==> src/rtl/wb_port_arbiter.sv <==
// wb_port_arbiter: shares the register-file write port between pipeline writeback and a queued MDU result FIFO.
// Optional WB_ARB_PENDING_MASK_EN adds pending_mask (rd bits of queued MDU results).
module wb_port_arbiter #(
    parameter int XLEN       = 32,
    parameter int DEPTH      = 2,
    parameter int STARVE_MAX = 4
) (
    input  logic            clk,
    input  logic            rst,
    input  logic            pipe_wb_valid,
    input  logic [4:0]      pipe_wb_rd,
    input  logic [XLEN-1:0] pipe_wb_data,
    output logic            pipe_wb_ready,
    input  logic            mdu_valid,
    input  logic [4:0]      mdu_rd,
    input  logic [XLEN-1:0] mdu_data,
    output logic            mdu_ready,
    output logic            rf_we,
    output logic [4:0]      rf_waddr,
    output logic [XLEN-1:0] rf_wdata,
`ifdef WB_ARB_PENDING_MASK_EN
    output logic [31:0]     pending_mask,
`endif
    output logic            mdu_busy
);
    localparam int PW = $clog2(DEPTH);
    localparam int CW = $clog2(DEPTH + 1);
    localparam int SW = $clog2(STARVE_MAX + 1);
    logic [4:0]      fifo_rd   [DEPTH];
    logic [XLEN-1:0] fifo_data [DEPTH];
    logic [PW-1:0]   wptr, rptr;
    logic [CW-1:0]   count;
    logic [SW-1:0]   starve_cnt;
    logic            push, pop, force_mdu, grant_pipe;
    logic [4:0]      g_rd;
    logic [XLEN-1:0] g_data;
    assign mdu_ready     = count < CW'(DEPTH);
    assign mdu_busy      = count != '0;
    assign push          = mdu_valid & mdu_ready;
    assign force_mdu     = mdu_busy & (starve_cnt == SW'(STARVE_MAX));
    assign pipe_wb_ready = !force_mdu;
    assign pop           = mdu_busy & (force_mdu | !pipe_wb_valid);
    assign grant_pipe    = pipe_wb_valid & !pop;
    assign g_rd          = pop ? fifo_rd[rptr] : pipe_wb_rd;
    assign g_data        = pop ? fifo_data[rptr] : pipe_wb_data;
    // Payload storage needs no reset; validity is tracked by count.
    always_ff @(posedge clk) begin
        if (push) begin
            fifo_rd[wptr]   <= mdu_rd;
            fifo_data[wptr] <= mdu_data;
        end
    end
    always_ff @(posedge clk or posedge rst) begin
        if (rst) begin
            wptr       <= '0;
            rptr       <= '0;
            count      <= '0;
            starve_cnt <= '0;
            rf_we      <= 1'b0;
            rf_waddr   <= '0;
            rf_wdata   <= '0;
        end else begin
            wptr       <= push ? wptr + PW'(1) : wptr;
            rptr       <= pop ? rptr + PW'(1) : rptr;
            count      <= count + CW'(push) - CW'(pop);
            starve_cnt <= (pop | !mdu_busy) ? '0 :
                          (grant_pipe && starve_cnt != SW'(STARVE_MAX)) ? starve_cnt + SW'(1) : starve_cnt;
            rf_we      <= (pop | grant_pipe) & (g_rd != 5'd0);
            if (pop | grant_pipe) begin
                rf_waddr <= g_rd;
                rf_wdata <= g_data;
            end
        end
    end
`ifdef WB_ARB_PENDING_MASK_EN
    always_comb begin
        pending_mask = '0;
        for (int k = 0; k < DEPTH; k++)
            if (CW'(k) < count) pending_mask[fifo_rd[rptr + PW'(k)]] = 1'b1;
        pending_mask[0] = 1'b0;
    end
`endif
endmodule

==> config.mk <==
export PLATFORM = ihp-sg13g2
export DESIGN_NAME = wb_port_arbiter
export DESIGN_NICKNAME = d
export VERILOG_FILES = /design/src/rtl/wb_port_arbiter.sv
export SDC_FILE = /design/constraint.sdc
export NUM_CORES = 1
export LEC_CHECK = 0
export ABC_AREA = 1
export BUFFER_PORTS_ARGS = -buffer_cell sg13g2_buf_4
export CORE_AREA = 18 18 203 206
export DETAILED_ROUTE_END_ITERATION = 8
export DIE_AREA = 0 0 221 224
export HOLD_SLACK_MARGIN = 0.08
export PLACE_DENSITY_LB_ADDON = 0.12
export SYNTH_ARGS = -nofsm -noshare
export SYNTH_HDL_FRONTEND = slang
export SYNTH_SLANG_ARGS = --single-unit
==> constraint.sdc <==
create_clock -name clk -period 1.2 [get_ports clk]
set_input_delay 0.24 -clock clk [delete_from_list [all_inputs] [get_ports clk]]
set_output_delay 0.24 -clock clk [all_outputs]
set_load 0.05 [all_outputs]
==> ihp-sg13g2_excerpts/config.mk <==
# From ihp-sg13g2/config.mk (excerpt)
# The design's config.mk overrides what is set with ?=.
export DONT_USE_CELLS += \
sg13g2_lgcp_1 \
sg13g2_sighold \
sg13g2_slgcp_1 \
sg13g2_dfrbp_2
export IO_PLACER_V ?= Metal2
export IO_PLACER_H ?= Metal3
export MIN_ROUTING_LAYER    ?= Metal2
export MAX_ROUTING_LAYER    ?= Metal5
==> ihp-sg13g2_excerpts/tech.lef <==
# From ihp-sg13g2/lef/sg13g2_tech.lef (excerpt)
LAYER Metal1
  TYPE ROUTING ;
  DIRECTION HORIZONTAL ;
  PITCH 0.42 ;
  WIDTH 0.16 ;
END Metal1
LAYER Metal2
  TYPE ROUTING ;
  DIRECTION VERTICAL ;
  PITCH 0.48 ;
  WIDTH 0.20 ;
END Metal2
LAYER Metal3
  TYPE ROUTING ;
  DIRECTION HORIZONTAL ;
  PITCH 0.42 ;
  WIDTH 0.20 ;
END Metal3
LAYER Metal4
  TYPE ROUTING ;
  DIRECTION VERTICAL ;
  PITCH 0.48 ;
  WIDTH 0.20 ;
END Metal4
LAYER Metal5
  TYPE ROUTING ;
  DIRECTION HORIZONTAL ;
  PITCH 0.42 ;
  WIDTH 0.20 ;
END Metal5
# From ihp-sg13g2/lef/sg13g2_stdcell.lef (excerpt)
SITE CoreSite
  CLASS CORE ;
  SIZE 0.48 BY 3.78 ;
END CoreSite
==> ihp-sg13g2_excerpts/setRC.tcl <==
# From ihp-sg13g2/setRC.tcl (excerpt)
# kohm/um and pF/um, for estimates until the routed wires are extracted.
set_layer_rc -layer Metal2 -resistance 2.53519E-03 -capacitance 1.69121E-04
set_layer_rc -layer Metal3 -resistance 1.54329E-03 -capacitance 1.82832E-04
set_layer_rc -layer Metal4 -resistance 6.31424E-04 -capacitance 1.66454E-04
set_layer_rc -layer Metal5 -resistance 6.84051E-04 -capacitance 8.57431E-05
set_wire_rc -signal -resistance 2.07259E-03 -capacitance 1.73072E-04
set_wire_rc -clock -resistance 2.48603E-03 -capacitance 1.44812E-04
==> ihp-sg13g2_excerpts/cells.lib <==
/* Excerpt of the cell library that the flow read, with its values unchanged. Cells: for some kinds
   of gate, the type with the most instances after synthesis. It also covers part of the worst setup
   path after synthesis. Delay tables are given for some arcs of that path, cut to the rows and
   columns near its slews and loads. The other tables are samples, cut to their first index points.
   Other cells, attributes and tables are omitted. */
/* ihp-sg13g2/lib/sg13g2_stdcell_typ_1p20V_25C.lib */
library (sg13g2_stdcell_typ_1p20V_25C) {
  delay_model : table_lookup;
  capacitive_load_unit (1,pf);
  leakage_power_unit : "1pW";
  time_unit : "1ns";
  voltage_unit : "1V";
  nom_temperature : 25;
  nom_voltage : 1.2;
  operating_conditions (sg13g2_stdcell_typ_1p20V_25C) {
    process : 1;
    temperature : 25;
    voltage : 1.2;
  }
  power_lut_template (POWER_7x7ds1) {
    variable_1 : input_transition_time;
    variable_2 : total_output_net_capacitance;
  }
  lu_table_template (TIMING_DELAY_7x7ds1) {
    variable_1 : input_net_transition;
    variable_2 : total_output_net_capacitance;
  }
  power_lut_template (passive_POWER_7x1ds1) {
    variable_1 : input_transition_time;
  }
  cell (sg13g2_dfrbpq_1) {
    area : 48.9888;
    cell_leakage_power : 510.516;
    pin (Q) {
      direction : "output";
      function : "IQ";
      timing () {
        related_pin : "CLK";
        timing_sense : non_unate;
        timing_type : rising_edge;
        cell_rise (TIMING_DELAY_7x7ds1) {
          index_1 ("0.0186, 0.0966, 0.174");
          index_2 ("0.001, 0.0234");
          values ( \
            "0.156312, 0.221556", \
            "0.193883, 0.259702", \
            "0.219552, 0.28525" \
          );
        }
      }
    }
    pin (CLK) {
      direction : "input";
      capacitance : 0.00276968;
      internal_power () {
        rise_power (passive_POWER_7x1ds1) {
          index_1 ("0.0186, 0.0966, 0.174");
          values ( \
            "0.0110468, 0.0106605, 0.0106869" \
          );
        }
      }
    }
    pin (D) {
      direction : "input";
      capacitance : 0.00141962;
    }
    pin (RESET_B) {
      direction : "input";
      capacitance : 0.00508666;
    }
    ff (IQ,IQN) {
      clear : "RESET_B'";
      clocked_on : "CLK";
      next_state : "D";
    }
  }
  cell (sg13g2_inv_1) {
    area : 5.4432;
    pin (Y) {
      direction : "output";
      function : "!(A)";
      timing () {
        related_pin : "A";
        timing_sense : negative_unate;
        timing_type : combinational;
        cell_rise (TIMING_DELAY_7x7ds1) {
          index_1 ("0.0186, 0.0966, 0.174");
          index_2 ("0.039, 0.0648, 0.108");
          values ( \
            "0.128137, 0.199515, 0.318905", \
            "0.172342, 0.243951, 0.363448", \
            "0.211237, 0.285953, 0.405855" \
          );
        }
      }
    }
    pin (A) {
      direction : "input";
      capacitance : 0.00286745;
    }
  }
  cell (sg13g2_nand2_1) {
    area : 7.2576;
    cell_leakage_power : 81.2456;
    pin (Y) {
      direction : "output";
      function : "!(A*B)";
      internal_power () {
        related_pin : "B";
        rise_power (POWER_7x7ds1) {
          index_1 ("0.0186, 0.0966, 0.174");
          index_2 ("0.001, 0.0234, 0.039");
          values ( \
            "0.00191815, 0.00206323, 0.00203896", \
            "0.00176814, 0.00192937, 0.00193448", \
            "0.00188254, 0.00186873, 0.00190522" \
          );
        }
      }
    }
    pin (A) {
      direction : "input";
      capacitance : 0.00288593;
    }
    pin (B) {
      direction : "input";
      capacitance : 0.00297812;
    }
  }
  cell (sg13g2_nand3_1) {
    area : 9.072;
    pin (Y) {
      direction : "output";
      function : "!(A*B*C)";
      timing () {
        related_pin : "A";
        timing_sense : negative_unate;
        timing_type : combinational;
        cell_fall (TIMING_DELAY_7x7ds1) {
          index_1 ("0.0966, 0.174, 0.3294");
          index_2 ("0.039, 0.0648");
          values ( \
            "0.310674, 0.464647", \
            "0.347774, 0.502035", \
            "0.416124, 0.575859" \
          );
        }
      }
    }
    pin (A) {
      direction : "input";
      capacitance : 0.00287977;
    }
    pin (B) {
      direction : "input";
      capacitance : 0.00300949;
    }
    pin (C) {
      direction : "input";
      capacitance : 0.00297917;
    }
  }
  cell (sg13g2_nor2_1) {
    area : 7.2576;
    pin (Y) {
      direction : "output";
      function : "!(A+B)";
      timing () {
        related_pin : "A";
        timing_sense : negative_unate;
        timing_type : combinational;
        cell_fall (TIMING_DELAY_7x7ds1) {
          index_1 ("0.0186, 0.0966");
          index_2 ("0.001, 0.0234");
          values ( \
            "0.025147, 0.0766595", \
            "0.0514367, 0.123247" \
          );
        }
      }
    }
    pin (A) {
      direction : "input";
      capacitance : 0.00304068;
    }
    pin (B) {
      direction : "input";
      capacitance : 0.00291906;
    }
  }
  cell (sg13g2_o21ai_1) {
    area : 9.072;
    cell_leakage_power : 126.64;
    pin (Y) {
      direction : "output";
      function : "!((A1+A2)*B1)";
    }
    pin (A1) {
      direction : "input";
      capacitance : 0.00337155;
    }
    pin (A2) {
      direction : "input";
      capacitance : 0.0033406;
    }
    pin (B1) {
      direction : "input";
      capacitance : 0.00320963;
    }
  }
}
# Word level (Yosys, flattened, before mapping)
# Memory sizes are Yosys's and may differ from the RTL's.
# Cells that the tools add are included.
# W data, S select, Z words.
word_totals:
  inputBits: 78
  wordCells: 39
  n_memories: 2
  ramBits: 74
  ff_bits: 45
  out_inout_bits: 41
memory_table:
  columns: ["memory", "depth", "width", "read_ports", "rd_clocked_by_memory_dff", "wr", "line", "text"]
  rows:
  - ["fifo_data", 2, 32, 1, 0, 1, "30", "logic [XLEN-1:0] fifo_data [DEPTH];"]
  - ["fifo_rd", 2, 5, 1, 0, 1, "29", "logic [4:0] fifo_rd [DEPTH];"]
classes:
  n_reduce_logical: 8
  add_sub_neg: 5
  n_bitwise: 8
  order_cmp: 1
  mux: 6
  eq_ne: 2
ops:
  columns: ["op", "n"]
  rows:
  - ["$mux W32", 1]
  - ["$mux W3", 2]
  - ["$and A1 B1 Y1", 5]
  - ["$mux W5", 1]
  - ["$reduce_bool A5 Y1", 1]
  - ["$logic_not A1 Y1", 4]
  - ["$reduce_bool A2 Y1", 2]
  - ["$add A3 B1 Y3 const B", 1]
  - ["$eq A3 B3 Y1 const B", 1]
  - ["$ne A3 B3 Y1 const B", 1]
  - ["$or A1 B1 Y1", 3]
  - ["$add A1 B1 Y1 const B", 2]
  - ["$add A2 B1 Y2", 1]
  - ["$lt A2 B2 Y1 const B", 1]
  - ["$mux W1", 2]
  - ["$sub A2 B1 Y2", 1]
  - ["$logic_and A1 B1 Y1", 1]

# Depth between registers and ports, before layout
logic_depth:
  ltp_word: 9
  depth_mapped: 9
  mapped_depth_nobuf: 9

# Worst setup path after synthesis
# No wires, ideal clock.
synth_path:
  path_type: "register -> output"
  from: "register count[0]"
  to: "output pipe_wb_ready"
  slack_ns: 0.068
  stages_incl_launch_ff: 4
  n_path_buf: 0
  t_required_ns: 0.960
  t_arrival_ns: 0.892
  path_cell_list: "dfrbpq_1 > nor2_1 > inv_1 > nand3_1"
synth_via:
  elab_chain_cells: 3
synth_rtl:
  columns: ["element", "line", "text"]
  rows:
  - ["from (decl)", "32", "logic [CW-1:0] count;"]
  - ["from (signal assigned)", "65", "count <= count + CW'(push) - CW'(pop);"]
  - ["$reduce_bool A2 Y1", "38", "assign mdu_busy = count != '0;"]
  - ["named net mdu_busy", "24", "output logic mdu_busy"]
  - ["$and A1 B1 Y1", "40", "assign force_mdu = mdu_busy & (starve_cnt == SW'(STARVE_MAX));"]
  - ["$logic_not A1 Y1", "41", "assign pipe_wb_ready = !force_mdu;"]
  - ["to (decl)", "13", "output logic pipe_wb_ready,"]
# The timed path passes the listed nets, and every way through them passes these cells.

# Worst setup path in the final report
layout_path:
  from: "register starve_cnt[0]"
  to: "output pipe_wb_ready"
layout_via:
  elab_chain_cells: 3
layout_rtl:
  columns: ["element", "line", "text"]
  rows:
  - ["from (decl)", "33", "logic [SW-1:0] starve_cnt;"]
  - ["from (signal assigned)", "66", "starve_cnt <= (pop | !mdu_busy) ? '0 :"]
  - ["$eq A3 B3 Y1", "40", null]
  - ["$and A1 B1 Y1", "40", null]
  - ["$logic_not A1 Y1", "41", null]
# Every way passes these cells.

# Cells and area after synthesis, for the excerpt's cell types
synth_cells_by_type:
  columns: ["lib_cell", "n", "area_um2"]
  rows:
  - ["dfrbpq_1", 119, 5829.7]
  - ["nand2_1", 118, 856.4]
  - ["o21ai_1", 79, 716.7]
  - ["inv_1", 78, 424.6]
  - ["nor2_1", 7, 50.8]
  - ["nand3_1", 3, 27.2]
  - ["types not in the excerpt (18)", 161, 1880.3]
  - ["all cells", 565, 9785.6]

# Cell delays on the worst setup path before layout
# No wires, ideal clock.
synth_launch:
  path_type: "register -> output"
  launch_clock_arrival_ns: 0.0000
synth_path_arcs:
  columns: ["lib_cell", "arc", "edges", "input_slew_ns", "output_load_pF", "arc_delay_ns", "t_out_ns"]
  rows:
  - ["dfrbpq_1", "CLK->Q", "rise->rise", 0.0000, 0.0116, 0.1781, 0.1781]
  - ["nor2_1", "A->Y", "rise->fall", 0.0578, 0.0083, 0.0585, 0.2366]
  - ["inv_1", "A->Y", "fall->rise", 0.0434, 0.0618, 0.2052, 0.4418]
  - ["nand3_1", "A->Y", "rise->fall", 0.2554, 0.0500, 0.4506, 0.8924]
synth_path_end:
  t_arrival_ns: 0.8924
  t_required_ns: 0.9600
  slack_ns: 0.0676

==> impl_results.md <==
- Status: complete, but fails checks
- Violated checks: max-fanout violations
- Largest net degree at the start of global routing: 17
- Num CTS Buffers: between 40 and 50
- Final Skew: slightly below 5 ps
- Initial Utilization: between 20 and 30%
- Die ar.: just under 50000 µm²
- Yosys warnings: 1
- CTS sink cnt: ~120
- First-pass GRT wire length: 33200 µm
- Share of cells above drive strength 1: a little under a quarter
- H-tree Lvls: 5
- Drt initial violations: roughly 130
- Fin crit period: between 1000 and 1500 ps
- Antenna Cells: 0
- Core Util, Final: between 40% and 50%
- VDD IR max: between 15 and 20 mV
- Via count: 4594
- IO buf count: roughly 120
- Worst-path cell chain: nor2_2 -> nand3_1 -> buf_8
- Critical Path Start Type: flip-flop
- Setup Crit Path Kind: flip-flop to primary output
- Max-slew violation total from the final report: 0
- Core area: 34100 µm²
- R2R depth: 8
- Synth cell types: 24
- Final-report setup violation count: 0
- Commonest non-fill, non-tap cell in the layout: buf_4
- Most frequent cells in the layout: buf_4 (125), nand2_1 (118), dfrbpq_1 (117), inv_1 (85), o21ai_1 (79)
- I/O pin count: ~120
- Clk buf depth: 3
- Rows: 49
- Pwr per Cell Area: 1300 nW/µm²
- Initial antenna violation count: 0
- Worst-Skew Late Latency: around 370 ps
- Worst EP required: around 960 ps
- NumNets Final: around 1000
- Vias per cell: slightly below 5
- Flops & latches, synth: approximately 120
- Fin crit share: a little over nine tenths
- Vias in the first global route: roughly 5200
- Setup TNS: 0 ps
- Routed len/inst: roughly 23 µm
- Worst-path fanout max: 3
- RSZ-0062 raised after global routing: no
- Die Span Y: about 220 µm
- Worst Hold Path Cells: 3
- Root Buffer: buf_8
- DRT Pass-1 Iters: 4
- DR DRC count: 0
- Leak: 1310 nW
- Remaining Overflow, GRT: 0
- Crit-path slowest cell: dfrbpq_1
- DPL Wire Length: ~16000 µm
- Die X: between 200 and 250 µm
- Worst Tran Pin Value: 197 ps
- Synthesis-to-finish area growth: 54.9%
- Crit path capture type: primary output
- Worst EP arrival: 890 ps
- Worst Hold Class: input port to flip-flop
- CP max stage delay: between 150 and 200 ps
- Synthesized area per cell: 17.3 µm²
- Final hold violation count: 0
- # Taps: 0
- Final wirelength: approximately 21000 µm
- Synth Flop Type: dfrbpq_1
- Clk pin slew, worst setup/hold paths: 20 ps
- Tot GR Track Use: ~5.8%
- Number of routed nets with antenna violations: 0
- Sequential element share of the synthesized area: roughly three fifths
- Max Fclk: approximately 890 MHz
- Final Wtd Congestion: around 0.49
- TritonCTS clock tree: done
- Max-cap violations: 0
- Pins over their fanout limit: 1
- Mapped Area: a little under 10000 µm²
- Max-slew headroom: ~92%
- Synth Instances: between 500 and 600
-- metrics by stage --
| step | total power, mW | std cells | worst slack, ps | hold WS, ps | cell area, µm² |
|---|---|---|---|---|---|
| finish | 19.8 | 924 | 71.0 | 96.6 | 15200 |
| global route | 20.8 | 924 | 8.12 | 85.7 | 15200 |
| CTS | 20.0 | 919 | 1.62 | 81.5 | 15100 |
| detailed placement | 14.2 | 796 | 77.4 | 275 | 12500 |
| global placement | 14.2 | 796 | 120 | 269 | 12500 |
| floorplan | 12.1 | 638 | 67.6 | 257 | 10300 |
-- path summary, 6_finish.rpt --
kind | from | endpoint | slack (ps)
setup / recovery | starve_cnt[0] | pipe_wb_ready | 70
hold / removal | mdu_data[22] | fifo_data[0][22] | 100
setup reg to reg | starve_cnt[0] | rf_wdata[8] | 110
hold reg to reg | fifo_rd[1][0] | fifo_rd[1][0] | 280
max in group asynchronous | rst | rf_wdata[13] | 700
min in group asynchronous | rst | rf_wdata[14] | 180
-- cell families (layout without fill, tap and decap cells) --
family | Yosys count | after routing | share of synthesized area [%]
simple gates | 142 | 142 | 11.0
compound gates | 149 | 149 | 14.5
xor+xnor | 5 | 5 | 0.742
buf+inv | 114 | 400 | 7.69
mux | 35 | 35 | 6.49
other cells | 1 | 74 | 0.0742
flops | 119 | 119 | 59.6
-- critical path, delay by kind of cell (launching register included) --
kind	cells	cell delay, ps
buffers and inverters	1	120
flip-flops	1	190
AND/OR/NAND/NOR	2	210
-- power breakdown --
part           internal, mW  switching (mW)
Clock                  3.96            1.55
Sequential             7.96           0.591
Combinational          2.54            3.17
-- layer usage --
metal | global-route usage (%) | routed length (µm) | part of all wire, %
Metal5 | 0 | 0 | 0
Metal4 | 0 | 18 | 0.086
Metal3 | 9.87 | 9530 | 45
Metal2 | 13.6 | 11500 | 55
-- timing repair --
item / in CTS / in global routing
endpoints found under the setup margin: 2 / 1
hold buffers: 66 / 1
endpoints found under the hold margin: 97 / 1
setup buffers: 0 / 4
resized for setup: 4 / 1
pin swaps: 0 / 2
-- Yosys cell counts (3+ instances only) --
library cell  count  area share, %
dfrbpq_1        119             60
nand2_1         118            8.8
o21ai_1          79            7.3
inv_1            78            4.3
a21oi_1          36            3.3
mux2_1           35            6.5
a22oi_1          33            3.7
buf_1            17            1.3
buf_2            14            1.3
nor2_1            7           0.52
nand2b_1          5           0.46
buf_4             3           0.44
nand3_1           3           0.28
nor2b_1           3           0.28
xnor2_1           3           0.44
-- registers in the layout, indices dropped and copies added (netlist names) --
| register | count |
|---|---|
| fifo_rd | 10 |
| starve_cnt | 3 |
| wptr | 1 |
| rptr | 1 |
| fifo_data | 64 |
| rf_wdata | 32 |
| count | 2 |
| rf_we | 1 |
| rf_waddr | 5 |
-- layout make-up --
cell class	instances	area, µm²
inverters	79	439
tie cells	74	537
multi-input cells	331	3200
flip-flops and latches	119	5830
fillers	2051	19000
repair buffers	263	3600
clock inverters	9	49.0
clock buffers	49	1500
(Power assumes the default switching activity.)
